$ cat src/rtl/wb_write_arbiter_pkg.sv
`default_nettype none
// ============================================================================
// Module      : wb_write_arbiter_pkg
// Description : Shared widths and constants for the writeback arbiter.
// Revision    : 1.0 - initial release
// ============================================================================
package wb_write_arbiter_pkg;

  // Default register address / data widths
  localparam int c_ADDR_W_DEF = 5;
  localparam int c_DATA_W_DEF = 32;

  // Register 0 is hard-wired: writes to it are dropped
  localparam int c_ZERO_REG = 0;

  // Regfile write-enable values
  localparam logic c_WR_ENABLE  = 1'b1;
  localparam logic c_WR_DISABLE = 1'b0;

  // Width of a round-robin pointer over n requesters (at least 1 bit)
  function automatic int ptr_width(input int n);
    return (n > 1) ? $clog2(n) : 1;
  endfunction

endpackage
`default_nettype wire

$ cat src/rtl/wb_write_arbiter_rr_pick.sv
`default_nettype none
// ============================================================================
// Module      : wb_write_arbiter_rr_pick
// Description : One-hot round-robin picker. Returns the first set candidate
//               at or after rr_ptr, wrapping around.
// Revision    : 1.0 - initial release
// ============================================================================
module wb_write_arbiter_rr_pick
  import wb_write_arbiter_pkg::*;
#(
  parameter int NUM_REQ = 2,
  parameter int PTR_W   = 1
) (
  input  logic [NUM_REQ-1:0] cand,
  input  logic [PTR_W-1:0]   rr_ptr,
  output logic [NUM_REQ-1:0] grant
);

  logic [2*NUM_REQ-1:0] w_dbl;
  logic [2*NUM_REQ-1:0] w_sel_dbl;
  logic [NUM_REQ-1:0]   w_rot;
  logic [NUM_REQ-1:0]   w_rot_pick;

  // Rotate so rr_ptr sits at bit 0, isolate lowest set bit, rotate back
  always_comb begin
    w_dbl      = {cand, cand} >> rr_ptr;
    w_rot      = w_dbl[NUM_REQ-1:0];
    w_rot_pick = w_rot & (~w_rot + NUM_REQ'(1));
    w_sel_dbl  = {w_rot_pick, w_rot_pick} << rr_ptr;
    grant      = w_sel_dbl[2*NUM_REQ-1:NUM_REQ];
  end

endmodule
`default_nettype wire

$ cat src/rtl/wb_write_arbiter.sv
`default_nettype none
// ============================================================================
// Module      : wb_write_arbiter
// Description : Shares the regfile write port among NUM_REQ writeback
//               sources via one-entry hold buffers, an age matrix for
//               same-register ordering, round-robin grant and a registered
//               write stage. Exports a pending-register mask.
// Revision    : 1.0 - initial release
// ============================================================================
module wb_write_arbiter
  import wb_write_arbiter_pkg::*;
#(
  parameter int NUM_REQ = 2,
  parameter int ADDR_W  = c_ADDR_W_DEF,
  parameter int DATA_W  = c_DATA_W_DEF
) (
  input  logic                      clk_in,
  input  logic                      rst_in,
  input  logic [NUM_REQ-1:0]        req_valid,
  output logic [NUM_REQ-1:0]        req_ready,
  input  logic [NUM_REQ*ADDR_W-1:0] req_addr,
  input  logic [NUM_REQ*DATA_W-1:0] req_data,
  output logic                      wr_en,
  output logic [ADDR_W-1:0]         wr_addr,
  output logic [DATA_W-1:0]         wr_data,
  output logic [(1<<ADDR_W)-1:0]    pending_mask
);

  localparam int PTR_W = ptr_width(NUM_REQ);

  logic [NUM_REQ-1:0]              r_hold_valid;
  logic [NUM_REQ-1:0][ADDR_W-1:0]  r_hold_addr;
  logic [NUM_REQ-1:0][DATA_W-1:0]  r_hold_data;
  // r_older[i][j]: entry i was captured before entry j
  logic [NUM_REQ-1:0][NUM_REQ-1:0] r_older;
  logic [PTR_W-1:0]                r_rr_ptr;
  logic                            r_wr_en;
  logic [ADDR_W-1:0]               r_wr_addr;
  logic [DATA_W-1:0]               r_wr_data;

  logic [NUM_REQ-1:0] w_xfer;
  logic [NUM_REQ-1:0] w_cap;
  logic [NUM_REQ-1:0] w_stay;
  logic [NUM_REQ-1:0] w_cand;
  logic [NUM_REQ-1:0] w_grant;
  logic [ADDR_W-1:0]  w_grant_addr;
  logic [DATA_W-1:0]  w_grant_data;
  logic [PTR_W-1:0]   w_next_ptr;

  for (genvar gi = 0; gi < NUM_REQ; gi++) begin : g_req
    assign req_ready[gi] = ~r_hold_valid[gi] | w_grant[gi];
    assign w_xfer[gi]    = req_valid[gi] & req_ready[gi];
    // Writes to the zero register are accepted but never held
    assign w_cap[gi]     = w_xfer[gi] &
                           (req_addr[gi*ADDR_W +: ADDR_W] != ADDR_W'(c_ZERO_REG));
    assign w_stay[gi]    = r_hold_valid[gi] & ~w_grant[gi];
  end

  // An entry is eligible unless an older held entry targets the same register
  always_comb begin
    w_cand = r_hold_valid;
    for (int i = 0; i < NUM_REQ; i++) begin
      for (int j = 0; j < NUM_REQ; j++) begin
        if ((i != j) && r_hold_valid[j] && r_older[j][i] &&
            (r_hold_addr[j] == r_hold_addr[i])) begin
          w_cand[i] = 1'b0;
        end
      end
    end
  end

  wb_write_arbiter_rr_pick #(
    .NUM_REQ (NUM_REQ),
    .PTR_W   (PTR_W)
  ) u_rr_pick (
    .cand   (w_cand),
    .rr_ptr (r_rr_ptr),
    .grant  (w_grant)
  );

  // Mux the granted entry and compute the pointer that follows it
  always_comb begin
    w_grant_addr = '0;
    w_grant_data = '0;
    w_next_ptr   = r_rr_ptr;
    for (int k = 0; k < NUM_REQ; k++) begin
      if (w_grant[k]) begin
        w_grant_addr = w_grant_addr | r_hold_addr[k];
        w_grant_data = w_grant_data | r_hold_data[k];
        w_next_ptr   = (k == NUM_REQ - 1) ? '0 : PTR_W'(k + 1);
      end
    end
  end

  // Hold buffers: refill on capture, otherwise drain on grant
  always_ff @(posedge clk_in or negedge rst_in) begin
    if (!rst_in) begin
      r_hold_valid <= '0;
      r_hold_addr  <= '0;
      r_hold_data  <= '0;
    end else begin
      for (int i = 0; i < NUM_REQ; i++) begin
        if (w_cap[i]) begin
          r_hold_valid[i] <= 1'b1;
          r_hold_addr[i]  <= req_addr[i*ADDR_W +: ADDR_W];
          r_hold_data[i]  <= req_data[i*DATA_W +: DATA_W];
        end else if (w_grant[i]) begin
          r_hold_valid[i] <= 1'b0;
        end
      end
    end
  end

  // Age matrix: a new capture is younger than every entry that stays held;
  // simultaneous captures order by index
  always_ff @(posedge clk_in or negedge rst_in) begin
    if (!rst_in) begin
      r_older <= '0;
    end else begin
      for (int i = 0; i < NUM_REQ; i++) begin
        for (int j = 0; j < NUM_REQ; j++) begin
          if (i != j) begin
            if (w_cap[i] && w_cap[j]) begin
              r_older[i][j] <= (i < j);
            end else if (w_cap[i]) begin
              r_older[i][j] <= 1'b0;
            end else if (w_cap[j]) begin
              r_older[i][j] <= w_stay[i];
            end
          end
        end
      end
    end
  end

  // Output stage and round-robin pointer advance on each grant
  always_ff @(posedge clk_in or negedge rst_in) begin
    if (!rst_in) begin
      r_wr_en   <= c_WR_DISABLE;
      r_wr_addr <= '0;
      r_wr_data <= '0;
      r_rr_ptr  <= '0;
    end else if (|w_grant) begin
      r_wr_en   <= c_WR_ENABLE;
      r_wr_addr <= w_grant_addr;
      r_wr_data <= w_grant_data;
      r_rr_ptr  <= w_next_ptr;
    end else begin
      r_wr_en   <= c_WR_DISABLE;
    end
  end

  // Registers with a write still in flight (held or on the output stage)
  always_comb begin
    pending_mask = '0;
    for (int i = 0; i < NUM_REQ; i++) begin
      if (r_hold_valid[i]) begin
        pending_mask[r_hold_addr[i]] = 1'b1;
      end
    end
    if (r_wr_en) begin
      pending_mask[r_wr_addr] = 1'b1;
    end
  end

  assign wr_en   = r_wr_en;
  assign wr_addr = r_wr_addr;
  assign wr_data = r_wr_data;

endmodule
`default_nettype wire
$ cat config.mk
export PLATFORM = asap7
export DESIGN_NAME = wb_write_arbiter
export DESIGN_NICKNAME = d
export VERILOG_FILES = /design/src/rtl/wb_write_arbiter_pkg.sv /design/src/rtl/wb_write_arbiter_rr_pick.sv /design/src/rtl/wb_write_arbiter.sv
export SDC_FILE = /design/constraint.sdc
export NUM_CORES = 1
export LEC_CHECK = 0
export BUFFER_PORTS_ARGS = -buffer_cell BUFx2_ASAP7_75t_R
export CAP_MARGIN = 20
export CORE_ASPECT_RATIO = 0.6
export CORE_MARGIN = 1
export CORE_UTILIZATION = 40
export CORNER = WC
export CTS_BUF_LIST = BUFx8_ASAP7_75t_R
export DETAILED_ROUTE_END_ITERATION = 16
export PLACE_DENSITY = 0.65
export SLEW_MARGIN = 25
export SYNTH_ARGS = -nofsm -noshare
export SYNTH_HDL_FRONTEND = slang
export SYNTH_SLANG_ARGS = --single-unit
$ cat constraint.sdc
# times in ps, capacitances in fF
create_clock -name clk_in -period 505 [get_ports clk_in]
set_clock_uncertainty 15 [all_clocks]
set_input_delay 126.25 -clock clk_in [delete_from_list [all_inputs] [get_ports clk_in]]
set_output_delay 126.25 -clock clk_in [all_outputs]
set_load 3 [all_outputs]
# Word-level counts from Yosys, hierarchy flattened
# Index checks and enable logic that the tools add are counted.
# Widths: inputs -> output; s select.
[totals]
wordCells = 85
ff_bits = 117
in_bits = 78
output_inout_bits = 72
[classes]
n_addsub = 1
shift = 2
reduce_logical = 16
order_cmp = 6
n_eq_ne = 2
muxes = 28
bitwise_logic = 18
[ops]
columns = ["operator", "n"]
rows = [
  ["$mux 32", 5],
  ["$or 32x32->32", 3],
  ["$lt 5x6->1 const B", 3],
  ["$mux 1", 18],
  ["$demux 1 s5", 3],
  ["$ge 5x1->1 const B", 3],
  ["$eq 5x5->1", 2],
  ["$mux 5", 2],
  ["$reduce_bool 5->1", 2],
  ["$logic_and 1x1->1", 8],
  ["$and 1x1->1", 6],
  ["$reduce_bool 2->1", 3],
  ["$or 5x5->5", 1],
  ["$not 1->1", 4],
  ["$shl 4x1->4", 1],
  ["$shr 4x1->2", 1],
  ["$reduce_bool 3->1", 1],
  ["$add 2x1->2 const B", 1],
  ["$and 2x2->2", 1],
  ["$not 2->2", 1],
  ["$or 1x1->1", 2],
  ["$reduce_and 2->1", 1],
  ["$reduce_or 2->1", 1],
]

# Logic depth before layout (Yosys ltp)
# Gate-level depths: netlist of run 1.
[logic_depth]
ltp_word = 14
mapped_depth = 10
ltp_nobuf = 6

# Modules after synthesis
# Synthesis of run 1 repeated with hierarchy kept, for this count alone.
[hier_totals]
hier_cells = 617
area_unflattened_um2 = 88.151
[by_module_without_submodules]
columns = ["module", "cells_each", "area_per_inst_um2", "seq_area_each_um2", "instances"]
rows = [
  ["wb_write_arbiter", 614, 87.874, 44.352, 1],
  ["wb_write_arbiter_rr_pick", 3, 0.277, 0.000, 1],
]

# Least setup slack after synthesis of run 1
# OpenSTA, ideal clock, no wires.
[synth_path]
kind = "reg2reg"
startpoint = "reg r_hold_addr[7] (netlist name)"
endpoint = "reg r_hold_addr[2] (netlist name)"
t_required_ps = 456.0
period_less_slack_ps = 499.0
setup_slack_ps = 6.0
arrival_ps = 450.0
stages_incl_launch_ff = 10
path_buffers = 3
setup_time_ps = 34.0
cell_sequence = "DFFASRHQNx1 XNOR2x1 AND5x2 NAND2x2 OA21x2 BUFx6f NAND2x2 BUFx6f BUFx6f AO21x2"
[synth_via]
elab_chain_len = 11
word_cells_on_any_way = 14
cone_classes = "add/sub: 1; eq/ne: 2; shift: 2; mux: 2; bitwise: 5; reduce/logical: 2"
[synth_lines]
columns = ["element", "line", "text"]
rows = [
  ["start, declared", "wb_write_arbiter.sv:32", "logic [NUM_REQ-1:0][ADDR_W-1:0] r_hold_addr;"],
  ["start signal, assigned by index", "wb_write_arbiter.sv:105", "r_hold_addr[i] <= req_addr[i*ADDR_W +: ADDR_W];"],
  ["$eq 5x5->1", "wb_write_arbiter.sv:65", "(r_hold_addr[j] == r_hold_addr[i])) begin"],
  ["$logic_and 1x1->1", "wb_write_arbiter.sv:64", "if ((i != j) && r_hold_valid[j] && r_older[j][i] &&"],
  ["$mux 1", "wb_write_arbiter.sv:64", ""],
  ["$shr 4x1->2 (*)", "wb_write_arbiter_rr_pick.sv:26", "w_dbl = {cand, cand} >> rr_ptr;"],
  ["$not 2->2", "wb_write_arbiter_rr_pick.sv:28", "w_rot_pick = w_rot & (~w_rot + NUM_REQ'(1));"],
  ["$add 2x1->2", "wb_write_arbiter_rr_pick.sv:28", ""],
  ["$and 2x2->2 (*)", "wb_write_arbiter_rr_pick.sv:28", ""],
  ["$shl 4x1->4 (*)", "wb_write_arbiter_rr_pick.sv:29", "w_sel_dbl = {w_rot_pick, w_rot_pick} << rr_ptr;"],
  ["$or 1x1->1 (*)", "wb_write_arbiter.sv:51", "assign req_ready[gi] = ~r_hold_valid[gi] | w_grant[gi];"],
  ["net req_ready[0]", "wb_write_arbiter.sv:20", "output logic [NUM_REQ-1:0] req_ready,"],
  ["$and 1x1->1 (*)", "wb_write_arbiter.sv:52", "assign w_xfer[gi] = req_valid[gi] & req_ready[gi];"],
  ["$and 1x1->1 (*)", "wb_write_arbiter.sv:54", "assign w_cap[gi] = w_xfer[gi] &"],
]
# Mark *: on every way through the listed nets, which the timed path passes. The rest lies on a longest branch.
# A chain may end at the register's enable or synchronous reset.

# Worst setup path after layout of run 1
[layout_path]
startpoint = "reg r_hold_addr[7] (netlist name)"
endpoint = "out pending_mask[31]"
[layout_via]
elab_chain_len = 8
word_cells_on_any_way = 9
cone_classes = "order compare: 2; mux: 4; bitwise: 2; reduce/logical: 1"
[layout_lines]
columns = ["element", "line", "text"]
rows = [
  ["$lt 5x6->1 (not written as such) or $ge 5x1->1 (tied branches)", "wb_write_arbiter.sv:158", "pending_mask[r_hold_addr[i]] = 1'b1;"],
  ["$logic_and 1x1->1 (not written as such)", "wb_write_arbiter.sv:158", ""],
  ["$mux 1 (not written as such)", "wb_write_arbiter.sv:158", ""],
  ["$demux 1 s5 (*)", "wb_write_arbiter.sv:158", ""],
  ["$or 32x32->32 (no line) (*)", "--", ""],
  ["$mux 32 (*)", "wb_write_arbiter.sv:157", "if (r_hold_valid[i]) begin"],
  ["$or 32x32->32 (no line)", "--", ""],
  ["$mux 32 (*)", "wb_write_arbiter.sv:161", "if (r_wr_en) begin"],
  ["end, declared", "wb_write_arbiter.sv:26", "output logic [(1<<ADDR_W)-1:0] pending_mask"],
]
# Mark *: on every way between the ends. The rest lies on a longest branch, timed or not.

==> metrics.txt, run 1 <==
# TYPE chip_impl_metric gauge
chip_impl_metric{name="cts.sink_count",unit=""} 117
chip_impl_metric{name="detail_route.wl_per_cell",unit="um"} 2.31
chip_impl_metric{name="timing.critical_path.required",unit="ps"} 364
chip_impl_metric{name="p_total",unit="mW"} 1.02
chip_impl_metric{name="area_growth",unit="%"} 33.5
chip_impl_metric{name="powerDensity",unit="mW/mm2"} 8480
chip_impl_metric{name="avgSynthCellArea",unit="um2"} 0.144
chip_impl_metric{name="clock_tree.htree_level_count",unit=""} 4
chip_impl_info{name="crit_chain",value="BUFx3 -> OR3x1 -> OR4x1 -> INVx1 -> AO221x1 -> BUFx3"} 1
chip_impl_metric{name="grt_first_pass_wirelength",unit="mm"} 3.62
chip_impl_metric{name="max_clock_buf_depth",unit=""} 2
chip_impl_info{name="worst_path_most_repeated_cell",value="BUFx3_ASAP7_75t_R"} 1
chip_impl_metric{name="nNetsFinal",unit=""} 1050
chip_impl_metric{name="port_buffers",unit=""} 149
chip_impl_metric{name="report.final.slew_viol_count",unit=""} 0
chip_impl_metric{name="syn-instance-count",unit=""} 630
chip_impl_metric{name="finalHoldViolCount",unit=""} 0
chip_impl_metric{name="crit_arrival",unit="ps"} 432
chip_impl_metric{name="core",unit="um2"} 220
chip_impl_metric{name="synth-simple-area-share",unit="%"} 17.4
chip_impl_info{name="start_kind",value="flop"} 1
chip_impl_metric{name="initial_core_util",unit="%"} 41.2
chip_impl_info{name="cpMaxStageDelayCell",value="DFFASRHQNx1_ASAP7_75t_R"} 1
chip_impl_metric{name="ctsHoldBuffers",unit=""} 0
chip_impl_metric{name="measured_slew_at_the_worst_slew_check_pin",unit="ps"} 201
chip_impl_metric{name="synth-warning-count",unit=""} 1
chip_impl_info{name="hold_class",value="primary input to async pin"} 1
chip_impl_info{name="worst-setup-path-type",value="flop to output pin"} 1
chip_impl_metric{name="path_max_fanout",unit=""} 5
chip_impl_metric{name="drt-vias-per-instance",unit=""} 7.22
chip_impl_metric{name="rows",unit=""} 42
chip_impl_metric{name="post_synth_xor_area_fraction",unit="%"} 1.11
chip_impl_metric{name="total_leakage_power",unit="nW"} 1280
chip_impl_metric{name="drcViolationCount",unit=""} 0
chip_impl_metric{name="routabilityCongestion",unit=""} 0.584
chip_impl_metric{name="post-route-period-util",unit="%"} 114
chip_impl_metric{name="first_global_vias",unit=""} 6766
chip_impl_metric{name="synth_compound_area_share",unit="%"} 22.3
chip_impl_info{name="status",value="finished with violations"} 1
chip_impl_info{name="dominantRegCellSynth",value="DFFASRHQNx1_ASAP7_75t_R"} 1
chip_impl_metric{name="insertion_delay",unit="ps"} 89
chip_impl_metric{name="antenna_left",unit=""} 0
chip_impl_info{name="synth_top_cells_by_area",value="DFFASRHQNx1_ASAP7_75t_R (49%), AO221x1_ASAP7_75t_R (7.3%), AND2x2_ASAP7_75t_R (7.1%), AND3x1_ASAP7_75t_R (6.7%), AO21x1_ASAP7_75t_R (5.9%)"} 1
chip_impl_metric{name="die_height",unit="um"} 13.7
chip_impl_metric{name="initialDrtViolationCount",unit=""} 306
chip_impl_info{name="synth.largest_area_cell",value="DFFASRHQNx1_ASAP7_75t_R"} 1
chip_impl_metric{name="yosys_register_bits",unit=""} 117
chip_impl_metric{name="sequential_element_share_of_the_synthesized_area",unit="%"} 49.0
chip_impl_metric{name="dieArea",unit="um2"} 292
chip_impl_metric{name="period_minus_slack",unit="ps"} 573
chip_impl_metric{name="cts-buffers-inserted",unit=""} 17
chip_impl_info{name="synth_top_cells_by_count",value="INVx1_ASAP7_75t_R (121), DFFASRHQNx1_ASAP7_75t_R (117), AND2x2_ASAP7_75t_R (73)"} 1
chip_impl_metric{name="diodes",unit=""} 0
chip_impl_metric{name="power.ir.vdd_worst",unit="mV"} 2.84
chip_impl_metric{name="post-route-worst-setup-slack",unit="ps"} -68.4
chip_impl_metric{name="yosys.area.top_type_share",unit="%"} 49.0
chip_impl_metric{name="final_cell_count_no_fill",unit=""} 1068
chip_impl_metric{name="cts_clock_pin_slew_for_the_worst_setup_and_hold_paths",unit="ps"} 22
chip_impl_metric{name="number_of_cells_in_the_design_after_placement",unit=""} 1000
chip_impl_metric{name="max_slew_margin",unit="%"} 37.2
chip_impl_metric{name="max_cap_viol_count",unit=""} 0
chip_impl_metric{name="finalWirelength",unit="mm"} 2.47
chip_impl_metric{name="netlist-cell-type-count",unit=""} 33
chip_impl_metric{name="num_io_pins",unit=""} 150
chip_impl_metric{name="die_width",unit="um"} 21.4
chip_impl_metric{name="drt_pre_antenna_iters",unit=""} 4
chip_impl_metric{name="final-setup-viol-count",unit=""} 103
chip_impl_info{name="cts_tree",value="done"} 1
chip_impl_info{name="synthMostInstantiatedCell",value="INVx1_ASAP7_75t_R"} 1
chip_impl_metric{name="dp.final_hpwl",unit="mm"} 1.75
chip_impl_metric{name="synth_adder_area_share",unit="%"} 0
chip_impl_info{name="synth_comb_area_leader",value="compound AO/OA/AOI/OAI gates"} 1
chip_impl_metric{name="grt_usage",unit="%"} 10.0
chip_impl_metric{name="fmax",unit="GHz"} 1.74
chip_impl_metric{name="post_route_cells_drive_above_1_share",unit="%"} 43.8
chip_impl_info{name="violations_in_the_final_reports",value="setup timing"} 1
chip_impl_metric{name="grt_max_degree",unit=""} 56
chip_impl_info{name="clock-root-buffer",value="BUFx8_ASAP7_75t_R"} 1
chip_impl_metric{name="critPathMaxStageDelay",unit="ps"} 111
chip_impl_metric{name="grt-ovfl-total",unit=""} 0
chip_impl_metric{name="ys_async_sr_fraction",unit="%"} 100
chip_impl_metric{name="ff2ff_path_depth",unit=""} 10
chip_impl_metric{name="dr_total_vias",unit=""} 7716
chip_impl_info{name="unrepaired_setup_endpoints_after_global_routing",value="yes"} 1
chip_impl_info{name="endpoint_type_of_the_worst_setup_path",value="output pin"} 1
chip_impl_metric{name="syn-cell-area",unit="um2"} 90.5
-- path summary, 6_finish.rpt --
kind | slack, ps | endpoint | start
max in group asynchronous | 276 | wr_data[10]$_DFFE_PN0P_ | rst_in
worst max register to register | -47 | r_hold_addr[1]$_DFFE_PN0P_ | r_hold_addr[6]$_DFFE_PN0P_
worst min-delay path | 39 | wr_en$_DFF_PN0_ | rst_in
min in group clk_in | 56 | r_hold_data[34]$_DFFE_PN0P_ | req_data[34]
worst max-delay path | -68 | pending_mask[31] | r_hold_addr[7]$_DFFE_PN0P_
worst min register to register | 74 | r_older[1]$_DFFE_PN0P_ | r_older[1]$_DFFE_PN0P_
-- layout make-up --
class	count	area, um2
Tie cell	117	5.12
Multi-Input combinational cell	355	37.8
Clock inverter	14	0.875
Sequential cell	117	44.4
Inverter	121	5.54
Tap cell	84	2.45
Clock buffer	17	2.97
Fill cell	1194	99.0
Timing Repair Buffer	243	21.7
-- per-layer routing --
metal	vias up	global-route usage, %	share of wire, %	routed length (um)
M7	-	0	0	0
M6	0	0	0	0
M2	4169	26.3	39	957
M5	0	2.79	3.8	94
M1	2704	-	-	-
M4	107	4.20	17	426
M3	736	16.5	40	989
-- stage by stage --
step	setup slack, ps	hold WS (ps)	utilization, %	instance area (um2)	setup TNS (ps)
2_1_floorplan	6.00	67.9	-	95.6	0
3_3_place_gp	-4.48	72.5	50.3	111	-12.8
3_5_place_dp	-5.48	73.0	50.3	111	-15.0
4_1_cts	-65.6	46.7	53.2	117	-2297
5_1_grt	-78.2	38.2	54.9	121	-4830
6_report	-68.4	38.6	54.9	121	-3320
-- registers in the layout (all words and copies together) (netlist names) --
register and cells:
r_hold_valid 2, r_rr_ptr 1, r_older 2, wr_addr 5, wr_data 32, r_hold_addr 10, r_hold_data 64, wr_en 1
-- kinds of logic (layout without fill, tap and decap cells) --
family          count (synthesis)  count (layout)
xor+xnor                        6               6
compound gates                177             177
flops                         117             117
simple gates                  172             172
buf+inv                       157             395
other cells                     1             117
-- timing repair --
item,4_1_cts,5_1_grt
endpoints found under the setup margin,42,106
cloned,1,8
setup buffers,13,15
resized for setup,64,60
pin swaps,16,29
-- worst max-delay path: cells and delay by family (launching register included) --
kind                   cells  cell delay (ps)
AO/OA/AOI/OAI              1               30
AND/OR/NAND/NOR            2              106
buffers and inverters      3               97
flip-flops                 1              111
-- cell usage in the layout, fill, tap and decap left out, drive strengths merged --
cell type	instances
AND2	74
AND3	69
AND4	7
AND5	1
AO21	99
AO22	22
AO221	45
AO222	2
AOI22	2
AOI221	1
BUF	260
DFFASRHQN	117
INV	135
NAND2	7
NOR2	4
OA21	3
OA211	2
OAI21	1
OR2	1
OR3	6
OR4	2
OR5	1
TIEHI	117
XNOR2	6
-- report_power, final --
group	leakage, nW	internal, mW	switching (mW)
Sequential	273	0.303	0.0279
Combinational	944	0.241	0.272
Clock	67.4	0.0953	0.0845
(Power assumes the default switching activity.)
==> inputs of run 2 (changes only) <==
--- a/constraint.sdc
+++ b/constraint.sdc
@@ -4,3 +4,3 @@
 set_input_delay 126.25 -clock clk_in [delete_from_list [all_inputs] [get_ports clk_in]]
 set_output_delay 126.25 -clock clk_in [all_outputs]
-set_load 3 [all_outputs]
+set_load 0.5 [all_outputs]
==> run 2 against run 1 <==
The run still ends with setup timing unresolved. Cell count about the same. Utilization grew 1.7 points. Critical endpoint is now req_ready[0]. Maximum frequency is 0.97% higher. Total power down 1.5%. Non-clock buffer count is 1 lower. Sequential cell count unchanged. Critical path type unchanged. Worst hold slack worse by 16 ps.
==> metrics.txt, run 2 (synthesis gave the netlist of run 1 again) <==
# TYPE chip_impl_metric gauge
chip_impl_metric{name="post-route-worst-setup-slack",unit="ps"} -62.9
chip_impl_metric{name="diodes",unit=""} 0
chip_impl_info{name="violations_in_the_final_reports",value="setup timing"} 1
chip_impl_metric{name="initial_core_util",unit="%"} 41.2
chip_impl_info{name="clock-root-buffer",value="BUFx8_ASAP7_75t_R"} 1
chip_impl_metric{name="num_io_pins",unit=""} 150
chip_impl_metric{name="finalWirelength",unit="mm"} 2.51
chip_impl_info{name="reg2reg_to",value="r_hold_data[22]$_DFFE_PN0P_"} 1
chip_impl_info{name="unrepaired_setup_endpoints_after_global_routing",value="yes"} 1
chip_impl_metric{name="placed_cell_area",unit="um2"} 110
chip_impl_metric{name="fmax",unit="GHz"} 1.76
chip_impl_metric{name="p_total",unit="mW"} 1.01
chip_impl_metric{name="worst_hold_slack",unit="ps"} 23.0
chip_impl_metric{name="powerDensity",unit="mW/mm2"} 8090
chip_impl_info{name="endpoint_type_of_the_worst_setup_path",value="output pin"} 1
chip_impl_metric{name="drt-vias-per-instance",unit=""} 7.27
chip_impl_metric{name="report.final.slew_viol_count",unit=""} 0
chip_impl_metric{name="rows",unit=""} 42
chip_impl_metric{name="grt_usage",unit="%"} 9.87
chip_impl_metric{name="cts_clock_pin_slew_for_the_worst_setup_and_hold_paths",unit="ps"} 23
chip_impl_metric{name="largest_register_ffs",unit=""} 64
chip_impl_metric{name="max_cap_viol_count",unit=""} 0
chip_impl_info{name="worst-setup-path-type",value="flop to output pin"} 1
chip_impl_metric{name="drcViolationCount",unit=""} 0
chip_impl_metric{name="path_max_fanout",unit=""} 5
chip_impl_metric{name="final_cell_count_no_fill",unit=""} 1067
chip_impl_metric{name="grt_first_pass_wirelength",unit="mm"} 3.56
chip_impl_metric{name="ctsHoldBuffers",unit=""} 0
chip_impl_metric{name="ff2ff_path_depth",unit=""} 9
chip_impl_metric{name="grt_max_degree",unit=""} 60
chip_impl_info{name="start_kind",value="flop"} 1
chip_impl_metric{name="first_global_vias",unit=""} 6646
chip_impl_metric{name="dp.final_hpwl",unit="mm"} 1.72
chip_impl_metric{name="worst-r2r-setup-slack",unit="ps"} -33
chip_impl_metric{name="post_route_cells_drive_above_1_share",unit="%"} 44.9
chip_impl_metric{name="drt_pre_antenna_iters",unit=""} 4
chip_impl_info{name="status",value="finished with violations"} 1
chip_impl_metric{name="timing.critical_path.required",unit="ps"} 364
chip_impl_metric{name="period_minus_slack",unit="ps"} 568
chip_impl_metric{name="antenna_left",unit=""} 0
chip_impl_metric{name="measured_slew_at_the_worst_slew_check_pin",unit="ps"} 127
chip_impl_metric{name="clock_tree.htree_level_count",unit=""} 4
chip_impl_metric{name="max_slew_margin",unit="%"} 60.4
chip_impl_metric{name="cts-buffers-inserted",unit=""} 17
chip_impl_metric{name="cts.sink_count",unit=""} 117
chip_impl_metric{name="final-setup-viol-count",unit=""} 101
chip_impl_metric{name="dieArea",unit="um2"} 292
chip_impl_metric{name="power.ir.vdd_worst",unit="mV"} 3.08
chip_impl_metric{name="nNetsFinal",unit=""} 1049
chip_impl_metric{name="grt-ovfl-total",unit=""} 0
chip_impl_metric{name="setup_tns",unit="ps"} -2954
chip_impl_info{name="crit-reg2reg-launch",value="r_hold_addr[6]$_DFFE_PN0P_"} 1
chip_impl_metric{name="detail_route.wl_per_cell",unit="um"} 2.35
chip_impl_info{name="hold_class",value="primary input to async pin"} 1
chip_impl_info{name="cts_tree",value="done"} 1
chip_impl_metric{name="area_growth",unit="%"} 37.7
chip_impl_metric{name="layout.filler_cells",unit=""} 1145
chip_impl_metric{name="crit_arrival",unit="ps"} 427
chip_impl_metric{name="max_clock_buf_depth",unit=""} 2
chip_impl_metric{name="total_leakage_power",unit="nW"} 1380
chip_impl_metric{name="insertion_delay",unit="ps"} 90
chip_impl_metric{name="number_of_cells_in_the_design_after_placement",unit=""} 992
chip_impl_metric{name="layout.cell_area.non_filler",unit="um2"} 125
chip_impl_info{name="mostFrequentLayoutCell",value="BUFx2_ASAP7_75t_R"} 1
chip_impl_metric{name="core",unit="um2"} 220
chip_impl_metric{name="port_buffers",unit=""} 149
chip_impl_metric{name="routabilityCongestion",unit=""} 0.599
chip_impl_metric{name="finalHoldViolCount",unit=""} 0
chip_impl_info{name="final_cell_mix",value="BUFx2_ASAP7_75t_R (163), DFFASRHQNx1_ASAP7_75t_R (117), TIEHIx1_ASAP7_75t_R (117)"} 1
chip_impl_metric{name="die_height",unit="um"} 13.7
chip_impl_metric{name="die_width",unit="um"} 21.4
chip_impl_info{name="top_register_by_number_of_flip_flops",value="r_hold_data"} 1
chip_impl_metric{name="initialDrtViolationCount",unit=""} 188
chip_impl_metric{name="dr_total_vias",unit=""} 7759
chip_impl_metric{name="post-route-period-util",unit="%"} 112
==> run 2: cell type report <==
cell class / instances / area, um2 / share of cell area [%]
Clock buffer: 20 / 3.50 / 2.81
Tap cell: 84 / 2.45 / 1.97
Timing Repair Buffer: 242 / 21.3 / 17.1
Inverter: 121 / 5.61 / 4.51
Sequential cell: 117 / 44.4 / 35.6
Clock inverter: 11 / 0.729 / 0.585
Tie cell: 117 / 5.12 / 4.11
Multi-Input combinational cell: 355 / 41.5 / 33.3
==> run 2: worst max-delay path by stage <==
stage	startpoint	to	slack, ps	depth (start not counted)
global placement	r_hold_addr[8]$_DFFE_PN0P_	pending_mask[20]	6	7
finish	r_hold_addr[6]$_DFFE_PN0P_	req_ready[0]	-63	5
detailed placement	req_addr[9]	r_hold_data[55]$_DFFE_PN0P_	6	7
global route	r_hold_addr[8]$_DFFE_PN0P_	pending_mask[31]	-78	6
floorplan	r_hold_addr[7]$_DFFE_PN0P_	wr_addr[3]$_DFFE_PN0P_	9	7
CTS	r_hold_addr[8]$_DFFE_PN0P_	pending_mask[31]	-64	6
==> run 2: per-stage QoR <==
stage	worst slack [ps]	utilization, %
floorplan	8.74	-
global placement	5.58	49.9
CTS	-64.2	53.0
detailed placement	5.68	49.9
global route	-78.3	56.7
finish	-62.9	56.7
==> run 2: what timing repair did <==
| item | 4_1_cts | 5_1_grt |
|---|---|---|
| setup buffers | 16 | 19 |
| endpoints found under the setup margin | 34 | 120 |
| resized for setup | 69 | 131 |
| gates cloned | 0 | 10 |
| pin swaps | 17 | 95 |
| hold endpoints to repair | 0 | 0 |
==> run 2: critical path: stages (launching register included) <==
cell and delay, ps:
DFFASRHQNx1_ASAP7_75t_R 107, XNOR2x2_ASAP7_75t_R 55, AND5x2_ASAP7_75t_R 72, AO21x1_ASAP7_75t_R 38, OA21x2_ASAP7_75t_R 39, BUFx6f_ASAP7_75t_R 26
==> run 2: where the power goes <==
part / internal [mW] / switching (mW)
registers: 0.303 / 0.0280
clock network: 0.110 / 0.0843
logic: 0.249 / 0.234
==> run 2: routing by layer <==
| metal | track usage (%) | wire length [um] | part of all wire, % | vias up |
|---|---|---|---|---|
| M1 | - | - | - | 2701 |
| M7 | 0 | 0 | 0 | - |
| M3 | 15.7 | 1030 | 41 | 725 |
| M5 | 2.66 | 90 | 3.6 | 6 |
| M2 | 25.7 | 968 | 39 | 4209 |
| M6 | 0.171 | 6 | 0.24 | 0 |
| M4 | 4.88 | 414 | 17 | 118 |
